[config.mk]
export PLATFORM = ihp-sg13g2
export DESIGN_NAME = load_store_unit_flat
export DESIGN_NICKNAME = d
export VERILOG_FILES = /design/src/rtl/lsu_pkg.sv /design/src/rtl/lsu_if.sv /design/src/rtl/lsu_lane_align.sv /design/src/rtl/load_store_unit.sv /design/src/flat_wrapper.sv
export SDC_FILE = /design/constraint.sdc
export NUM_CORES = 1
export LEC_CHECK = 0
export ABC_CLOCK_PERIOD_IN_PS = 920
export BUFFER_PORTS_ARGS = -buffer_cell sg13g2_buf_1
export CAP_MARGIN = 5
export CORE_UTILIZATION = 30
export CTS_BUF_LIST = sg13g2_buf_8
export CTS_CLUSTER_DIAMETER = 200
export CTS_CLUSTER_SIZE = 6
export DETAILED_ROUTE_END_ITERATION = 8
export GPL_ROUTABILITY_DRIVEN = 0
export SYNTH_ARGS = -nofsm -noshare
export SYNTH_HDL_FRONTEND = slang
export SYNTH_SLANG_ARGS = --single-unit
[constraint.sdc]
create_clock -name clk -period 0.92 [get_ports clk]
set_input_delay 0.092 -clock clk [delete_from_list [all_inputs] [get_ports clk]]
set_output_delay 0.092 -clock clk [all_outputs]
set_load 0.01 [all_outputs]
[src/rtl/lsu_pkg.sv]
// Shared definitions for the load/store unit: funct3 codes, FSM state encoding,
// default widths and the request legality check.
package lsu_pkg;

    localparam int unsigned LSU_ADDR_W = 9;
    localparam int unsigned LSU_DATA_W = 32;

    localparam logic [2:0] F3_B  = 3'b000;
    localparam logic [2:0] F3_H  = 3'b001;
    localparam logic [2:0] F3_W  = 3'b010;
    localparam logic [2:0] F3_BU = 3'b100;
    localparam logic [2:0] F3_HU = 3'b101;

    typedef enum logic [1:0] {
        StIdle = 2'd0,
        StRd   = 2'd1,
        StWr   = 2'd2,
        StResp = 2'd3
    } lsu_state_e;

    // 1 when the request is misaligned or its funct3 is not legal for its direction.
    function automatic logic lsu_req_err(input logic store, input logic [2:0] funct3,
                                         input logic [1:0] addr_lo);
        logic err;
        case (funct3)
            F3_B:    err = 1'b0;
            F3_H:    err = addr_lo[0];
            F3_W:    err = (addr_lo != 2'b00);
            F3_BU:   err = store;
            F3_HU:   err = store | addr_lo[0];
            default: err = 1'b1;
        endcase
        return err;
    endfunction

endpackage

[src/rtl/lsu_if.sv]
// Core request/response and data-memory signals of the load/store unit.
// The slave modport is the unit itself; master is the core/memory side.
interface lsu_if #(
    parameter int unsigned ADDR_W = lsu_pkg::LSU_ADDR_W
);
    logic              req_valid;
    logic              req_ready;
    logic              req_store;
    logic [2:0]        req_funct3;
    logic [ADDR_W-1:0] req_addr;
    logic [31:0]       req_wdata;

    logic              resp_valid;
    logic [31:0]       resp_rdata;
    logic              resp_err;

    logic              mem_read;
    logic              mem_write;
    logic [ADDR_W-1:0] mem_addr;
    logic [31:0]       mem_wdata;
    logic [31:0]       mem_rdata;

    modport slave (
        input  req_valid, req_store, req_funct3, req_addr, req_wdata, mem_rdata,
        output req_ready, resp_valid, resp_rdata, resp_err,
        output mem_read, mem_write, mem_addr, mem_wdata
    );

    modport master (
        output req_valid, req_store, req_funct3, req_addr, req_wdata, mem_rdata,
        input  req_ready, resp_valid, resp_rdata, resp_err,
        input  mem_read, mem_write, mem_addr, mem_wdata
    );

endinterface

[src/rtl/lsu_lane_align.sv]
// Combinational lane handling: extracts and extends the addressed byte/halfword of a
// memory word for loads, and merges store data into a word for read-modify-write.
module lsu_lane_align
    import lsu_pkg::*;
(
    input  logic [2:0]  funct3,
    input  logic [1:0]  addr_lo,
    input  logic [31:0] word,
    input  logic [15:0] wdata,
    output logic [31:0] load_data,
    output logic [31:0] merged
);

    logic [7:0]  byte_sel;
    logic [15:0] half_sel;

    always_comb begin
        case (addr_lo)
            2'd0: byte_sel = word[7:0];
            2'd1: byte_sel = word[15:8];
            2'd2: byte_sel = word[23:16];
            2'd3: byte_sel = word[31:24];
        endcase
        half_sel = addr_lo[1] ? word[31:16] : word[15:0];

        case (funct3)
            F3_B:    load_data = {{24{byte_sel[7]}}, byte_sel};
            F3_H:    load_data = {{16{half_sel[15]}}, half_sel};
            F3_BU:   load_data = {24'b0, byte_sel};
            F3_HU:   load_data = {16'b0, half_sel};
            default: load_data = word;
        endcase

        // Only SB/SH reach the merge path, so funct3[0] separates halfword from byte.
        merged = word;
        if (funct3[0]) begin
            if (addr_lo[1]) merged[31:16] = wdata;
            else            merged[15:0]  = wdata;
        end else begin
            case (addr_lo)
                2'd0: merged[7:0]   = wdata[7:0];
                2'd1: merged[15:8]  = wdata[7:0];
                2'd2: merged[23:16] = wdata[7:0];
                2'd3: merged[31:24] = wdata[7:0];
            endcase
        end
    end

endmodule

[src/rtl/load_store_unit.sv]
// RV32I load/store unit: one request at a time, fixed latency, registered outputs.
// Sub-word stores are done as read-modify-write of the containing word.
module load_store_unit
    import lsu_pkg::*;
#(
    parameter int unsigned ADDR_W = LSU_ADDR_W,
    parameter int unsigned DATA_W = LSU_DATA_W
) (
    input logic clk,
    input logic rst_n,
    lsu_if.slave bus
);

    lsu_state_e        state_q;
    logic [2:0]        funct3_q;
    logic [1:0]        addr_lo_q;
    logic              store_q;
    logic [15:0]       wdata_q;

    logic              accept;
    logic              req_err;
    logic [DATA_W-1:0] load_data;
    logic [DATA_W-1:0] merged;

    assign accept  = bus.req_valid && bus.req_ready;
    assign req_err = lsu_req_err(bus.req_store, bus.req_funct3, bus.req_addr[1:0]);

    lsu_lane_align u_lane_align (
        .funct3    (funct3_q),
        .addr_lo   (addr_lo_q),
        .word      (bus.mem_rdata),
        .wdata     (wdata_q),
        .load_data (load_data),
        .merged    (merged)
    );

    always_ff @(posedge clk or negedge rst_n) begin
        if (!rst_n) begin
            state_q        <= StIdle;
            funct3_q       <= '0;
            addr_lo_q      <= '0;
            store_q        <= 1'b0;
            wdata_q        <= '0;
            bus.req_ready  <= 1'b1;
            bus.resp_valid <= 1'b0;
            bus.resp_err   <= 1'b0;
            bus.resp_rdata <= '0;
            bus.mem_read   <= 1'b0;
            bus.mem_write  <= 1'b0;
            bus.mem_addr   <= '0;
            bus.mem_wdata  <= '0;
        end else begin
            case (state_q)
                StIdle: begin
                    if (accept) begin
                        funct3_q      <= bus.req_funct3;
                        addr_lo_q     <= bus.req_addr[1:0];
                        store_q       <= bus.req_store;
                        wdata_q       <= bus.req_wdata[15:0];
                        bus.req_ready <= 1'b0;
                        if (req_err) begin
                            state_q        <= StResp;
                            bus.resp_valid <= 1'b1;
                            bus.resp_err   <= 1'b1;
                            bus.resp_rdata <= '0;
                        end else begin
                            bus.mem_addr <= {bus.req_addr[ADDR_W-1:2], 2'b00};
                            if (bus.req_store && bus.req_funct3 == F3_W) begin
                                state_q       <= StWr;
                                bus.mem_write <= 1'b1;
                                bus.mem_wdata <= bus.req_wdata;
                            end else begin
                                state_q      <= StRd;
                                bus.mem_read <= 1'b1;
                            end
                        end
                    end
                end
                StRd: begin
                    bus.mem_read <= 1'b0;
                    if (store_q) begin
                        state_q       <= StWr;
                        bus.mem_write <= 1'b1;
                        bus.mem_wdata <= merged;
                    end else begin
                        state_q        <= StResp;
                        bus.resp_valid <= 1'b1;
                        bus.resp_rdata <= load_data;
                    end
                end
                StWr: begin
                    state_q        <= StResp;
                    bus.mem_write  <= 1'b0;
                    bus.resp_valid <= 1'b1;
                    bus.resp_rdata <= '0;
                end
                StResp: begin
                    state_q        <= StIdle;
                    bus.resp_valid <= 1'b0;
                    bus.resp_err   <= 1'b0;
                    bus.resp_rdata <= '0;
                    bus.req_ready  <= 1'b1;
                end
                default: state_q <= StIdle;
            endcase
        end
    end

endmodule
[src/flat_wrapper.sv]
// flat-port wrapper written by rule: the top's interface ports become plain ports
module load_store_unit_flat import lsu_pkg::*;
#(
    parameter int unsigned ADDR_W = LSU_ADDR_W,
    parameter int unsigned DATA_W = LSU_DATA_W
)
  (clk, rst_n, bus_req_valid, bus_req_store, bus_req_funct3, bus_req_addr, bus_req_wdata, bus_mem_rdata, bus_req_ready, bus_resp_valid, bus_resp_rdata, bus_resp_err, bus_mem_read, bus_mem_write, bus_mem_addr, bus_mem_wdata);
  lsu_if #(.ADDR_W(ADDR_W)) bus_i ();
  input logic clk;
  input logic rst_n;
  input wire logic [$bits(bus_i.req_valid)-1:0] bus_req_valid;
  input wire logic [$bits(bus_i.req_store)-1:0] bus_req_store;
  input wire logic [$bits(bus_i.req_funct3)-1:0] bus_req_funct3;
  input wire logic [$bits(bus_i.req_addr)-1:0] bus_req_addr;
  input wire logic [$bits(bus_i.req_wdata)-1:0] bus_req_wdata;
  input wire logic [$bits(bus_i.mem_rdata)-1:0] bus_mem_rdata;
  output wire logic [$bits(bus_i.req_ready)-1:0] bus_req_ready;
  output wire logic [$bits(bus_i.resp_valid)-1:0] bus_resp_valid;
  output wire logic [$bits(bus_i.resp_rdata)-1:0] bus_resp_rdata;
  output wire logic [$bits(bus_i.resp_err)-1:0] bus_resp_err;
  output wire logic [$bits(bus_i.mem_read)-1:0] bus_mem_read;
  output wire logic [$bits(bus_i.mem_write)-1:0] bus_mem_write;
  output wire logic [$bits(bus_i.mem_addr)-1:0] bus_mem_addr;
  output wire logic [$bits(bus_i.mem_wdata)-1:0] bus_mem_wdata;
  assign bus_i.req_valid = bus_req_valid;
  assign bus_i.req_store = bus_req_store;
  assign bus_i.req_funct3 = bus_req_funct3;
  assign bus_i.req_addr = bus_req_addr;
  assign bus_i.req_wdata = bus_req_wdata;
  assign bus_i.mem_rdata = bus_mem_rdata;
  assign bus_req_ready = bus_i.req_ready;
  assign bus_resp_valid = bus_i.resp_valid;
  assign bus_resp_rdata = bus_i.resp_rdata;
  assign bus_resp_err = bus_i.resp_err;
  assign bus_mem_read = bus_i.mem_read;
  assign bus_mem_write = bus_i.mem_write;
  assign bus_mem_addr = bus_i.mem_addr;
  assign bus_mem_wdata = bus_i.mem_wdata;
  load_store_unit #(.ADDR_W(ADDR_W), .DATA_W(DATA_W)) u_core (.clk(clk), .rst_n(rst_n), .bus(bus_i));
endmodule
[ihp-sg13g2_excerpts/config.mk]
# From ihp-sg13g2/config.mk (excerpt)
# The design's config.mk overrides what is set with ?=.
export DONT_USE_CELLS += \
sg13g2_lgcp_1 \
sg13g2_sighold \
sg13g2_slgcp_1 \
sg13g2_dfrbp_2
export MIN_ROUTING_LAYER    ?= Metal2
export MAX_ROUTING_LAYER    ?= Metal5
[ihp-sg13g2_excerpts/tech.lef]
# From ihp-sg13g2/lef/sg13g2_tech.lef (excerpt)
LAYER Metal1
  TYPE ROUTING ;
  DIRECTION HORIZONTAL ;
  PITCH 0.42 ;
  WIDTH 0.16 ;
END Metal1
LAYER Metal2
  TYPE ROUTING ;
  DIRECTION VERTICAL ;
  PITCH 0.48 ;
  WIDTH 0.20 ;
END Metal2
LAYER Metal3
  TYPE ROUTING ;
  DIRECTION HORIZONTAL ;
  PITCH 0.42 ;
  WIDTH 0.20 ;
END Metal3
LAYER Metal4
  TYPE ROUTING ;
  DIRECTION VERTICAL ;
  PITCH 0.48 ;
  WIDTH 0.20 ;
END Metal4
LAYER Metal5
  TYPE ROUTING ;
  DIRECTION HORIZONTAL ;
  PITCH 0.42 ;
  WIDTH 0.20 ;
END Metal5
# From ihp-sg13g2/lef/sg13g2_stdcell.lef (excerpt)
SITE CoreSite
  CLASS CORE ;
  SIZE 0.48 BY 3.78 ;
END CoreSite
[ihp-sg13g2_excerpts/setRC.tcl]
# From ihp-sg13g2/setRC.tcl (excerpt)
# kohm/um and pF/um, for estimates until the routed wires are extracted.
set_layer_rc -layer Metal2 -resistance 2.53519E-03 -capacitance 1.69121E-04
set_layer_rc -layer Metal3 -resistance 1.54329E-03 -capacitance 1.82832E-04
set_layer_rc -layer Metal4 -resistance 6.31424E-04 -capacitance 1.66454E-04
set_layer_rc -layer Metal5 -resistance 6.84051E-04 -capacitance 8.57431E-05
set_wire_rc -signal -resistance 2.07259E-03 -capacitance 1.73072E-04
set_wire_rc -clock -resistance 2.48603E-03 -capacitance 1.44812E-04
[ihp-sg13g2_excerpts/cells.lib]
/* Excerpt of the cell library that the flow read, with its values unchanged. Cells: for some kinds
   of gate, the type with the most total area after synthesis of run 1. It also covers part of the
   worst setup path after layout of run 1. Some of that path's arcs have their delay table, in full.
   The other tables are samples, cut to their first index points. Everything else is left out. */
/* ihp-sg13g2/lib/sg13g2_stdcell_typ_1p20V_25C.lib */
library (sg13g2_stdcell_typ_1p20V_25C) {
  delay_model : table_lookup;
  capacitive_load_unit (1,pf);
  leakage_power_unit : "1pW";
  time_unit : "1ns";
  voltage_unit : "1V";
  nom_temperature : 25;
  nom_voltage : 1.2;
  operating_conditions (sg13g2_stdcell_typ_1p20V_25C) {
    process : 1;
    temperature : 25;
    voltage : 1.2;
  }
  power_lut_template (POWER_7x7ds1) {
    variable_1 : input_transition_time;
    variable_2 : total_output_net_capacitance;
  }
  lu_table_template (TIMING_DELAY_7x7ds1) {
    variable_1 : input_net_transition;
    variable_2 : total_output_net_capacitance;
  }
  power_lut_template (passive_POWER_7x1ds1) {
    variable_1 : input_transition_time;
  }
  cell (sg13g2_a221oi_1) {
    area : 14.5152;
    cell_leakage_power : 157.856;
    pin (Y) {
      direction : "output";
      function : "!((A1*A2)+(B1*B2)+C1)";
    }
    pin (A1) {
      direction : "input";
      capacitance : 0.00296655;
    }
    pin (A2) {
      direction : "input";
      capacitance : 0.00300247;
    }
    pin (B1) {
      direction : "input";
      capacitance : 0.00292453;
    }
    pin (B2) {
      direction : "input";
      capacitance : 0.00302059;
    }
    pin (C1) {
      direction : "input";
      capacitance : 0.0028559;
    }
  }
  cell (sg13g2_buf_8) {
    area : 23.5872;
    cell_leakage_power : 692.69;
    pin (X) {
      direction : "output";
      function : "A";
      timing () {
        related_pin : "A";
        timing_sense : positive_unate;
        timing_type : combinational;
        cell_fall (TIMING_DELAY_7x7ds1) {
          index_1 ("0.0186, 0.0966, 0.174, 0.3294, 0.6408, 1.263, 2.5074");
          index_2 ("0.001, 0.1872, 0.312, 0.5184, 0.864, 1.44, 2.4");
          values ( \
            "0.0630408, 0.128584, 0.164302, 0.222447, 0.319423, 0.480942, 0.749679", \
            "0.100198, 0.166951, 0.202729, 0.260967, 0.357986, 0.519298, 0.787991", \
            "0.124937, 0.193854, 0.229647, 0.287936, 0.384826, 0.546217, 0.814808", \
            "0.160674, 0.234479, 0.270332, 0.328381, 0.425315, 0.58644, 0.855168", \
            "0.209615, 0.292884, 0.329405, 0.386781, 0.483137, 0.643491, 0.912004", \
            "0.270826, 0.368124, 0.405768, 0.465241, 0.5607, 0.720198, 0.98756", \
            "0.347584, 0.465706, 0.509064, 0.569767, 0.666411, 0.82741, 1.09411" \
          );
        }
      }
    }
    pin (A) {
      direction : "input";
      capacitance : 0.00856578;
    }
  }
  cell (sg13g2_dfrbpq_1) {
    area : 48.9888;
    cell_leakage_power : 510.516;
    pin (Q) {
      direction : "output";
      function : "IQ";
    }
    pin (CLK) {
      direction : "input";
      capacitance : 0.00276968;
      internal_power () {
        rise_power (passive_POWER_7x1ds1) {
          index_1 ("0.0186, 0.0966, 0.174");
          values ( \
            "0.0110468, 0.0106605, 0.0106869" \
          );
        }
      }
    }
    pin (D) {
      direction : "input";
      capacitance : 0.00141962;
    }
    pin (RESET_B) {
      direction : "input";
      capacitance : 0.00508666;
    }
    ff (IQ,IQN) {
      clear : "RESET_B'";
      clocked_on : "CLK";
      next_state : "D";
    }
  }
  cell (sg13g2_dfrbpq_2) {
    area : 50.8032;
    pin (Q) {
      direction : "output";
      function : "IQ";
      timing () {
        related_pin : "CLK";
        timing_sense : non_unate;
        timing_type : rising_edge;
        cell_rise (TIMING_DELAY_7x7ds1) {
          index_1 ("0.0186, 0.0966, 0.174, 0.3294, 0.6408, 1.263, 2.5074");
          index_2 ("0.001, 0.0468, 0.078, 0.1296, 0.216, 0.36, 0.6");
          values ( \
            "0.167479, 0.239245, 0.282804, 0.354412, 0.474129, 0.673521, 1.006", \
            "0.205028, 0.276785, 0.320311, 0.392013, 0.511729, 0.711206, 1.04357", \
            "0.230715, 0.302456, 0.345941, 0.417511, 0.537241, 0.736556, 1.0695", \
            "0.269105, 0.340814, 0.384362, 0.455974, 0.575667, 0.774967, 1.10725", \
            "0.3243, 0.396061, 0.439583, 0.511148, 0.630938, 0.830225, 1.16242", \
            "0.400433, 0.47233, 0.515871, 0.587529, 0.707205, 0.906748, 1.23883", \
            "0.502744, 0.575123, 0.618683, 0.690349, 0.810033, 1.00941, 1.34157" \
          );
        }
      }
    }
    pin (CLK) {
      direction : "input";
      capacitance : 0.00277906;
    }
    pin (D) {
      direction : "input";
      capacitance : 0.00142328;
    }
    pin (RESET_B) {
      direction : "input";
      capacitance : 0.00513072;
    }
    ff (IQ,IQN) {
      clear : "RESET_B'";
      clocked_on : "CLK";
      next_state : "D";
    }
  }
  cell (sg13g2_mux2_1) {
    area : 18.144;
    cell_leakage_power : 246.339;
    pin (X) {
      direction : "output";
      function : "(!S*A0)+(S*A1)";
      internal_power () {
        related_pin : "S";
        rise_power (POWER_7x7ds1) {
          index_1 ("0.0186, 0.0966");
          index_2 ("0.001, 0.0234");
          values ( \
            "0.00907677, 0.00945737", \
            "0.00898543, 0.00934673" \
          );
        }
      }
    }
    pin (A0) {
      direction : "input";
      capacitance : 0.00278055;
    }
    pin (A1) {
      direction : "input";
      capacitance : 0.00288461;
    }
    pin (S) {
      direction : "input";
      capacitance : 0.00505031;
    }
  }
  cell (sg13g2_nand3_1) {
    area : 9.072;
    cell_leakage_power : 87.1848;
    pin (Y) {
      direction : "output";
      function : "!(A*B*C)";
    }
    pin (A) {
      direction : "input";
      capacitance : 0.00287977;
    }
    pin (B) {
      direction : "input";
      capacitance : 0.00300949;
    }
    pin (C) {
      direction : "input";
      capacitance : 0.00297917;
    }
  }
}
**Use of the excerpt's cells after synthesis of run 1**

Instances and area:

| library cell | count | area of all instances (µm²) |
|---|---|---|
| dfrbpq_1 | 100 | 4898.9 |
| mux2_1 | 72 | 1306.4 |
| a221oi_1 | 40 | 580.6 |
| nand3_1 | 62 | 562.5 |
| buf_8 | 19 | 448.2 |
| other types (30) | 329 | 3334.3 |
| total | 622 | 11130.7 |

**Worst setup path after layout of run 1, arc by arc**

With extracted wires. A load is pins plus wire; the timer also models wire resistance, so a delay can differ from the table's value at that load.

- Path type: reg-to-reg
- Launch clock arrival: 0.2468 ns

Arc by arc:

| library cell | pins | transitions | wire delay to the input (ns) | slew at the input (ns) | load (pF) | cell delay (ns) |
|---|---|---|---|---|---|---|
| dfrbpq_2 | CLK->Q | rise->rise | 0.0000 | 0.0378 | 0.0254 | 0.2147 |
| buf_8 | A->X | rise->rise | 0.0004 | 0.0632 | 0.0613 | 0.1010 |
| buf_8 | A->X | rise->rise | 0.0008 | 0.0436 | 0.0171 | 0.0742 |
| mux4_1 | S0->X | rise->fall | 0.0004 | 0.0230 | 0.0237 | 0.2787 |
| buf_8 | A->X | fall->fall | 0.0003 | 0.0991 | 0.0305 | 0.1115 |
| a22oi_1 | B2->Y | fall->rise | 0.0006 | 0.0289 | 0.0049 | 0.0760 |
| o21ai_1 | A2->Y | rise->fall | 0.0000 | 0.0893 | 0.0048 | 0.0784 |

- Arrival: 1.1839 ns
- Data required time: 1.0403 ns
- Setup slack: -0.1436 ns

==> flow_metrics.env, run 1 <==
export IMPL_drive_above_1_share_pct=19.0
export IMPL_syn_area_per_cell_um2=17.9
export IMPL_p_leak_nw=1460
export IMPL_finalWirelength_mm=31.4
export IMPL_fp_dieH_um=228
export IMPL_clkLatencyLatePin_ns=0.25
export IMPL_clockBufferDepth=2
export IMPL_row_count=50
export IMPL_cts_tree="done"
export IMPL_h_tree_depth=4
export IMPL_min_period_ns=1.06
export IMPL_cts_root_buf="buf_8"
export IMPL_yosys_area_top_type_share_pct=44.0
export IMPL_die_w_um=228
export IMPL_final_setup_viol_count=84
export IMPL_core_area_um2=36300
export IMPL_max_slew_worst_pin_slew_ns=0.256
export IMPL_crit_type="reg -> reg"
export IMPL_min_from="bus_req_addr[2]"
export IMPL_critPathMostFrequentCell="buf_8"
export IMPL_hold_class="in -> reg"
export IMPL_critical_path_max_fanout=7
export IMPL_clockPowerShare_pct=11.5
export IMPL_mostFrequentLayoutCells="buf_1, dfrbpq_1, mux2_1"
export IMPL_num_fill_cells=2281
export IMPL_first_pass_iters=5
export IMPL_ios=158
export IMPL_gr_total_overflow=0
export IMPL_r2r_cells=6
export IMPL_ys_seq_area_share_pct=44.0
export IMPL_clk_pin_slew_ns=0.04
export IMPL_cp_required_ns=1.04
export IMPL_cts_num_sinks=100
export IMPL_post_route_drc_count=0
export IMPL_taps=0
export IMPL_end_kind="flip-flop"
export IMPL_syn_cell_area_um2=11100
export IMPL_worstSetupStartpointType="flip-flop"
export IMPL_nNetsFinal=990
export IMPL_grt_pass1_wl_mm=45.6
export IMPL_cpPeakStageDelay_ns=0.28
export IMPL_synth_top_flop_cell="dfrbpq_1"
export IMPL_final_common_cell="buf_1"
export IMPL_synth_area_leaders="dfrbpq_1, mux2_1, a221oi_1"
export IMPL_p_switching_mw=6.66
export IMPL_ys_ff_latch=100
export IMPL_final_period_utilization_pct=116
export IMPL_ir_drop_uv=23600
export IMPL_dieArea_um2=51800
export IMPL_synth_cells=622
export IMPL_hpwl_mm=25.5
export IMPL_ys_warn_count=1
export IMPL_slew_headroom_pct=89.8
export IMPL_port_buffers=155
export IMPL_cts_hold_fix_buffers=0
export IMPL_drt_wirelength_per_cell_um=34.1
export IMPL_num_vias=5876
export IMPL_drt_iter0_markers=355
export IMPL_placed_cells=872
export IMPL_rsz0062_at_grt="true"
export IMPL_whs_path_depth=2
export IMPL_grt_max_degree=17
export IMPL_drv_slew=0
export IMPL_track_usage_pct=7.96
export IMPL_sw_frac_of_total_pct=30.4
export IMPL_max_freq_mhz=940
export IMPL_p_int_mw=15.3
export IMPL_cp_cell_sequence="buf_8, buf_8, mux4_1, buf_8, a22oi_1, o21ai_1"
export IMPL_max_cap_violations=0
export IMPL_violations="fanout limit, setup timing"
export IMPL_ys_types=35
export IMPL_cts_made_buffers=17
export IMPL_drv_fanout=1
export IMPL_start_util_pct=30.7
export IMPL_skew_ns=0.00986
export IMPL_num_antenna_cells=0
export IMPL_setup_tns_ns=-7.88
export IMPL_synth_top_area_cell="dfrbpq_1"
export IMPL_status="complete, but fails checks"
export IMPL_vias_per_cell=6.39
export IMPL_whs_endpoint="u_core.bus.mem_addr[2]"
export IMPL_grt_pass1_vias=6086
export IMPL_r2r_start="u_core.addr_lo_q[1]"
export IMPL_cp_arrival_ns=1.18
export IMPL_power_density_nw_per_um2=1520
export IMPL_drtAntennaViolNets=0
export IMPL_timing_final_ws_setup_ns=-0.144
export IMPL_antenna_found_initial=0
export IMPL_stdcell_count=920
export IMPL_area_delta_synth_final_pct=29.9
export IMPL_pwr_share_seq_pct=42.7
export IMPL_reg2reg_slack_ns=-0.14
export IMPL_r2r_end="u_core.bus.resp_rdata[16]"
export IMPL_cp_slowest_cell="mux4_1"
export IMPL_comb_power_share_pct=45.7
export IMPL_hold_viol_final=0
## power by group through the flow
stage	Clock, mW	Sequential [mW]	Combinational, mW
finish	2.53	9.37	10.0
CTS	2.56	9.38	9.71
global route	2.74	9.54	10.9
global placement	0	9.35	8.59
detailed placement	0	9.39	8.67
floorplan	0	9.38	5.50
## stage by stage
stage,util (%),setup slack (ns),hold WS (ns),total power [mW],cell area [µm²]
floorplan,-,-0.0754,0.188,14.9,11200
global placement,36.0,-0.185,0.278,17.9,13100
detailed placement,36.1,-0.221,0.280,18.1,13100
CTS,39.0,-0.136,0.0252,21.6,14100
global route,39.8,-0.213,0.0180,23.1,14500
finish,39.8,-0.144,0.0395,21.9,14500
## synth_stat cells (2+ instances only)
library cell / instances
a21o_1: 26
a21oi_1: 47
a221oi_1: 40
a22oi_1: 16
and2_1: 16
and2_2: 2
and3_1: 3
buf_1: 14
buf_16: 2
buf_2: 26
buf_4: 11
buf_8: 19
dfrbpq_1: 100
inv_1: 7
inv_2: 2
mux2_1: 72
mux4_1: 2
nand2_1: 36
nand2_2: 2
nand2b_1: 17
nand2b_2: 2
nand3_1: 62
nand3b_1: 20
nand4_1: 16
nor2_1: 7
nor2_2: 6
nor2b_1: 14
o21ai_1: 27
or4_1: 2
## metal layers
metal / wire length (µm) / GRT usage [%] / up-vias
Metal1: - / - / 2960
Metal2: 16000 / 19.2 / 2767
Metal3: 14200 / 12.8 / 149
Metal4: 1200 / 0.413 / 0
Metal5: 0 / 0 / -
## worst max-delay path by stage
stage / start / to / slack (ns) / depth (start not counted)
2_1_floorplan: u_core.state_q[1] / u_core.bus.mem_wdata[16] / -0.08 / 7
3_3_place_gp: u_core.addr_lo_q[1] / u_core.bus.resp_rdata[15] / -0.19 / 5
3_5_place_dp: u_core.addr_lo_q[0] / u_core.bus.mem_wdata[14] / -0.22 / 5
4_1_cts: u_core.addr_lo_q[0] / u_core.bus.mem_wdata[14] / -0.14 / 5
5_1_grt: u_core.addr_lo_q[0] / u_core.bus.mem_wdata[26] / -0.21 / 6
6_report: u_core.addr_lo_q[1] / u_core.bus.resp_rdata[16] / -0.14 / 6
## cells by family (layout without fill, tap and decap cells)
| kind of cell | count (synthesis) | in the layout | share of synthesized area, % |
|---|---|---|---|
| and+or+nand+nor | 208 | 208 | 17.7 |
| AOI/OAI and AO/OA | 158 | 158 | 16.0 |
| DFF | 100 | 100 | 44.0 |
| buffers and inverters | 81 | 378 | 9.78 |
| muxes | 74 | 74 | 12.4 |
| other | 1 | 2 | 0.0652 |
## flip-flops by register name, summed over array words and instances (netlist names)
name,count
u_core.store_q,1
u_core.funct3_q,3
u_core.bus.resp_rdata,32
u_core.addr_lo_q,2
u_core.bus.mem_addr,7
u_core.bus.mem_wdata,32
u_core.bus.resp_valid,1
u_core.bus.resp_err,1
u_core.wdata_q,16
u_core.bus.req_ready,1
u_core.bus.mem_read,1
u_core.bus.mem_write,1
u_core.state_q,2
## worst max-delay path, delay by kind of cell, from the launching register on
family          cells  cell delay, ns
compound gates      2            0.16
flops               1            0.21
mux                 1            0.28
buf+inv             3            0.28
## final cells by class
cell class,instances,area (µm²),area share (%)
clock inverters,12,65.3,0.452
inverters,9,56.2,0.389
multi-input cells,440,5240,36.3
repair buffers,340,3770,26.1
flip-flops and latches,100,4910,34.0
clock buffers,17,401,2.77
tie cells,2,14.5,0.100
## timing repair
action                                 4_1_cts  5_1_grt
setup endpoints to repair                   73       86
cloned                                       0        0
setup buffers                               10       13
resized for setup                           73       29
pin swaps                                   60       27
endpoints found under the hold margin        0        0
(Power assumes the default switching activity.)
==> run 2: changes to the inputs <==
CORE_UTILIZATION = 51   (was 30)
CTS_CLUSTER_DIAMETER = 120   (was 200)
PLACE_DENSITY = 0.8   (was unset)
==> run 2 against run 1 <==
The flow still finishes with violations (fanout limit, setup timing). Critical path type unchanged. Register-to-register slack worse by 0.03 ns. Die area down 36%. First-iteration DRC count up 58%. Setup slack worse by 0.025 ns. Clock power about the same. Global-route usage up 3.6 points. Largest cell class unchanged. Flip-flop and latch count unchanged. Via count up 5.7%. Clock-buffer cell count unchanged. Non-clock buffer count up 7.
==> flow_metrics.env, run 2 (same netlist as run 1, synthesis figures left out) <==
export IMPL_dpl_instance_area_um2=13200
export IMPL_clockBufferDepth=2
export IMPL_hold_viol_final=0
export IMPL_nNetsFinal=997
export IMPL_grt_pass1_vias=6067
export IMPL_final_common_cell="buf_1"
export IMPL_max_cap_violations=0
export IMPL_min_from="bus_req_addr[6]"
export IMPL_r2r_end="u_core.bus.resp_rdata[26]"
export IMPL_num_antenna_cells=0
export IMPL_max_freq_mhz=918
export IMPL_path_buf_inv=2
export IMPL_track_usage_pct=11.5
export IMPL_crit_type="reg -> reg"
export IMPL_fp_dieH_um=183
export IMPL_drv_slew=0
export IMPL_slew_headroom_pct=87.0
export IMPL_whs_path_depth=2
export IMPL_final_period_utilization_pct=118
export IMPL_start_util_pct=52.6
export IMPL_cpPeakStageDelay_ns=0.30
export IMPL_skew_ns=0.00686
export IMPL_r2r_start="u_core.addr_lo_q[1]"
export IMPL_reg2reg_slack_ns=-0.17
export IMPL_whs_endpoint="u_core.bus.mem_addr[6]"
export IMPL_ios=158
export IMPL_critical_path_max_fanout=7
export IMPL_post_route_drc_count=0
export IMPL_antenna_found_initial=0
export IMPL_clkLatencyLatePin_ns=0.24
export IMPL_cts_tree="done"
export IMPL_drtAntennaViolNets=0
export IMPL_end_kind="flip-flop"
export IMPL_gr_total_overflow=0
export IMPL_final_setup_viol_count=87
export IMPL_hold_class="in -> reg"
export IMPL_timing_hold_ws_ns=0.0425
export IMPL_cp_slowest_cell="mux4_1"
export IMPL_num_vias=6209
export IMPL_min_period_ns=1.09
export IMPL_row_count=38
export IMPL_stdcell_area_um2=14400
export IMPL_power_density_nw_per_um2=1510
export IMPL_cp_cell_sequence="buf_4, mux4_1, buf_8, a22oi_1, o21ai_1"
export IMPL_r2r_cells=5
export IMPL_h_tree_depth=4
export IMPL_worstSetupStartpointType="flip-flop"
export IMPL_cp_required_ns=1.03
export IMPL_first_pass_iters=5
export IMPL_ir_drop_uv=14000
export IMPL_die_w_um=183
export IMPL_cp_arrival_ns=1.20
export IMPL_port_buffers=155
export IMPL_cts_root_buf="buf_8"
export IMPL_vias_per_cell=6.70
export IMPL_drt_wirelength_per_cell_um=31.8
export IMPL_violations="fanout limit, setup timing"
export IMPL_dieArea_um2=33400
export IMPL_largest_registers="u_core.bus.mem_wdata (32), u_core.bus.resp_rdata (32), u_core.wdata_q (16)"
export IMPL_core_area_um2=21200
export IMPL_status="complete, but fails checks"
export IMPL_rsz0062_at_grt="true"
export IMPL_dp_slack_ns=-0.255
export IMPL_cp_top_family="multiplexers"
export IMPL_finalWirelength_mm=29.5
export IMPL_grt_pass1_wl_mm=43.5
export IMPL_drv_fanout=1
export IMPL_drt_iter0_markers=562
export IMPL_hpwl_mm=23.6
export IMPL_p_leak_nw=554
export IMPL_max_slew_worst_pin_slew_ns=0.327
export IMPL_area_delta_synth_final_pct=29.7
export IMPL_timing_final_ws_setup_ns=-0.169
export IMPL_mostFrequentLayoutCells="buf_1, dfrbpq_1, mux2_1"
export IMPL_num_fill_cells=925
export IMPL_grt_max_degree=17
export IMPL_clk_pin_slew_ns=0.03
export IMPL_drive_above_1_share_pct=18.3
export IMPL_setup_tns_ns=-7.98
export IMPL_cts_made_buffers=17
export IMPL_cts_hold_fix_buffers=0
export IMPL_total_power_mw=21.8
export IMPL_cts_num_sinks=100
export IMPL_taps=0
run 2: cell count changes in the layout (fill, tap and decap cells not counted):
cell,delta
nand2_1,+1
inv_2,+1
buf_2,-5
buf_1,+10
buf_16,-2
buf_4,+4
nor2b_1,+1
inv_4,-1
nor2b_2,-1
nand2_2,-1
run 2: worst max path at each step:
| stage | from | to | depth (start not counted) |
|---|---|---|---|
| floorplan | u_core.state_q[1] | u_core.bus.mem_wdata[16] | 7 |
| global placement | u_core.addr_lo_q[0] | u_core.bus.mem_wdata[13] | 5 |
| detailed placement | bus_req_funct3[0] | u_core.bus.resp_rdata[27] | 6 |
| CTS | u_core.state_q[1] | u_core.bus.mem_wdata[26] | 6 |
| global route | u_core.addr_lo_q[1] | u_core.bus.resp_rdata[26] | 5 |
| finish | u_core.addr_lo_q[1] | u_core.bus.resp_rdata[26] | 5 |
run 2: cell type report:
class                           count  area [µm²]  area share [%]
Clock buffer                       17         401            2.78
Clock inverter                     12        65.3           0.452
Inverter                            9        52.6           0.364
Multi-Input combinational cell    440        5240            36.3
Sequential cell                   100        4910            34.0
Tie cell                            2        14.5           0.101
Timing Repair Buffer              347        3760            26.0
run 2: repair_timing:
item / CTS / global route
resized for setup: 39 / 56
setup buffers: 10 / 16
setup endpoints to repair: 92 / 91
pin swaps: 29 / 58
run 2: report_power, final:
part           internal [mW]  switching, mW
logic                   5.15           4.68
registers               8.52          0.918
clock network           1.39           1.13
total                   15.1           6.72
run 2: worst reg2reg max path: stages, from the launching register on:
cell	delay, ns
dfrbpq_2	0.23
buf_4	0.13
mux4_1	0.30
buf_8	0.11
a22oi_1	0.09
o21ai_1	0.10
run 2: metal layers:
layer | up-vias | routed length, µm | GRT usage [%]
Metal5 | - | 32 | 0
Metal4 | 2 | 2060 | 0.631
Metal3 | 312 | 12800 | 17.6
Metal2 | 2921 | 14600 | 29.3
Metal1 | 2974 | - | -
run 2: per-stage QoR:
stage	instances	utilization, %
after floorplan	623	-
after global placement	877	62.3
after detailed placement	877	62.3
after CTS	916	66.0
after global routing	927	68.2
final	927	68.2
==> run 3: changes to the inputs <==
ABC_CLOCK_PERIOD_IN_PS = 1300   (was 920)
CORE_ASPECT_RATIO = 1.4   (was unset)
CORE_UTILIZATION = 60   (was 51)
PLACE_DENSITY = 0.88   (was 0.8)
clock period = 1.3 ns   (was 0.92 ns; I/O delays follow)
==> run 3 against run 2 <==
The flow finishes with violations (fanout limit). Utilization increased by 1.7 points. Register-to-register slack improved by 0.22 ns. Combinational power decreased by 46%. Cell area decreased by 12%. Non-clock buffer count decreased by 76. Clock power decreased by 31%. Critical path type unchanged. Largest power group is now sequential cells. Highest routed layer unchanged.
==> flow_metrics.env, run 3 (same netlist as run 1, synthesis figures left out) <==
export IMPL_die_w_um=150
export IMPL_max_slew_worst_pin_slew_ns=0.324
export IMPL_worstSetupStartpointType="flip-flop"
export IMPL_fp_dieH_um=196
export IMPL_wl_metal4_mm=2.02
export IMPL_stdcell_count=851
export IMPL_ir_drop_uv=11100
export IMPL_num_antenna_cells=0
export IMPL_gr_total_overflow=0
export IMPL_h_tree_depth=4
export IMPL_stdcell_area_um2=12700
export IMPL_nNetsFinal=921
export IMPL_slew_headroom_pct=87.1
export IMPL_p_leak_nw=426
export IMPL_status="complete, but fails checks"
export IMPL_wl_metal2_mm=13.7
export IMPL_drt_iter0_markers=513
export IMPL_cts_root_buf="buf_8"
export IMPL_finalWirelength_mm=26.8
export IMPL_critical_path_max_fanout=8
export IMPL_mostFrequentLayoutCells="buf_1, dfrbpq_1, mux2_1"
export IMPL_cts_made_buffers=17
export IMPL_post_route_drc_count=0
export IMPL_start_util_pct=61.1
export IMPL_cp_arrival_ns=1.35
export IMPL_r2r_start="u_core.state_q[0]"
export IMPL_drt_wirelength_per_cell_um=31.5
export IMPL_final_common_cell="buf_1"
export IMPL_cts_num_sinks=100
export IMPL_setup_tns_ns=0
export IMPL_taps=0
export IMPL_grt_pass1_wl_mm=40.7
export IMPL_vias_per_cell=6.93
export IMPL_power_density_nw_per_um2=1080
export IMPL_crit_start="u_core.state_q[0]"
export IMPL_track_usage_pct=12.3
export IMPL_final_setup_viol_count=0
export IMPL_drv_fanout=1
export IMPL_row_count=42
export IMPL_dpl_instance_area_um2=12200
export IMPL_timing_final_ws_setup_ns=0.0539
export IMPL_min_from="bus_req_addr[8]"
export IMPL_dieArea_um2=29400
export IMPL_violations="fanout limit"
export IMPL_cts_tree="done"
export IMPL_antenna_found_initial=0
export IMPL_drtAntennaViolNets=0
export IMPL_hold_class="in -> reg"
export IMPL_ios=158
export IMPL_area_delta_synth_final_pct=14.4
export IMPL_end_kind="flip-flop"
export IMPL_clk_pin_slew_ns=0.03
export IMPL_cp_required_ns=1.41
export IMPL_core_area_um2=18200
export IMPL_largest_registers="u_core.bus.mem_wdata (32), u_core.bus.resp_rdata (32), u_core.wdata_q (16)"
export IMPL_clockBufferDepth=2
export IMPL_min_period_ns=1.25
export IMPL_skew_ns=0.00461
export IMPL_dp_slack_ns=0.0496
export IMPL_max_freq_mhz=802
export IMPL_drv_slew=0
export IMPL_final_period_utilization_pct=95.9
export IMPL_num_vias=5901
export IMPL_hpwl_mm=22.2
export IMPL_clkLatencyLatePin_ns=0.24
export IMPL_crit_type="reg -> reg"
export IMPL_grt_max_degree=17
export IMPL_drive_above_1_share_pct=7.76
export IMPL_first_pass_iters=4
export IMPL_hold_viol_final=0
export IMPL_max_cap_violations=0
export IMPL_cts_hold_fix_buffers=0
export IMPL_placed_cells=821
export IMPL_total_power_mw=13.7
export IMPL_port_buffers=155
export IMPL_grt_pass1_vias=5760
export IMPL_metal3_length_mm=11.0
## run 3: cell type report
type | instances | area (µm²)
fillers | 848 | 5480
flip-flops and latches | 100 | 4900
tie cells | 2 | 14.5
clock buffers | 17 | 401
multi-input cells | 440 | 5140
repair buffers | 271 | 2170
inverters | 9 | 52.6
clock inverters | 12 | 65.3
## run 3: path summary, 6_finish.rpt
kind	cells after the start	slack, ns	end
setup / recovery	6	0.05	u_core.bus.mem_wdata[24]
hold / removal	2	0.08	u_core.bus.mem_addr[8]
setup reg to reg	6	0.05	u_core.bus.mem_wdata[24]
hold reg to reg	2	0.29	u_core.bus.resp_rdata[24]
max in group asynchronous	3	0.59	u_core.bus.mem_wdata[18]
min in group asynchronous	1	0.24	u_core.bus.mem_wdata[11]
## run 3: report_power, final
group | total, mW | switching [mW] | internal, mW
combinational | 5.35 | 2.92 | 2.43
sequential | 6.63 | 0.623 | 6.01
clock | 1.75 | 0.769 | 0.981
total | 13.7 | 4.31 | 9.42
## run 3: critical path: stages, from the launching register on
cell,delay [ns]
dfrbpq_1,0.23
nor2b_1,0.20
buf_4,0.18
buf_4,0.13
buf_1,0.17
a221oi_1,0.12
a21oi_1,0.09
## run 3: through the flow
stage	hold slack (ns)	util (%)
finish	0.0812	69.9
global route	0.0560	69.9
CTS	0.0620	69.7
detailed placement	0.280	67.2
global placement	0.276	67.2
floorplan	0.226	-
## run 3: what timing repair did
action	in CTS	in global routing
setup buffers	0	1
gates resized for setup	0	5
endpoints found under the setup margin	0	17
## run 3: per-layer routing
layer / track usage (%) / part of all wire [%] / up-vias
Metal1: - / - / 2820
Metal4: 0.659 / 7.5 / 4
Metal5: 0 / 0.16 / -
Metal2: 32.1 / 51 / 2734
Metal3: 17.8 / 41 / 343
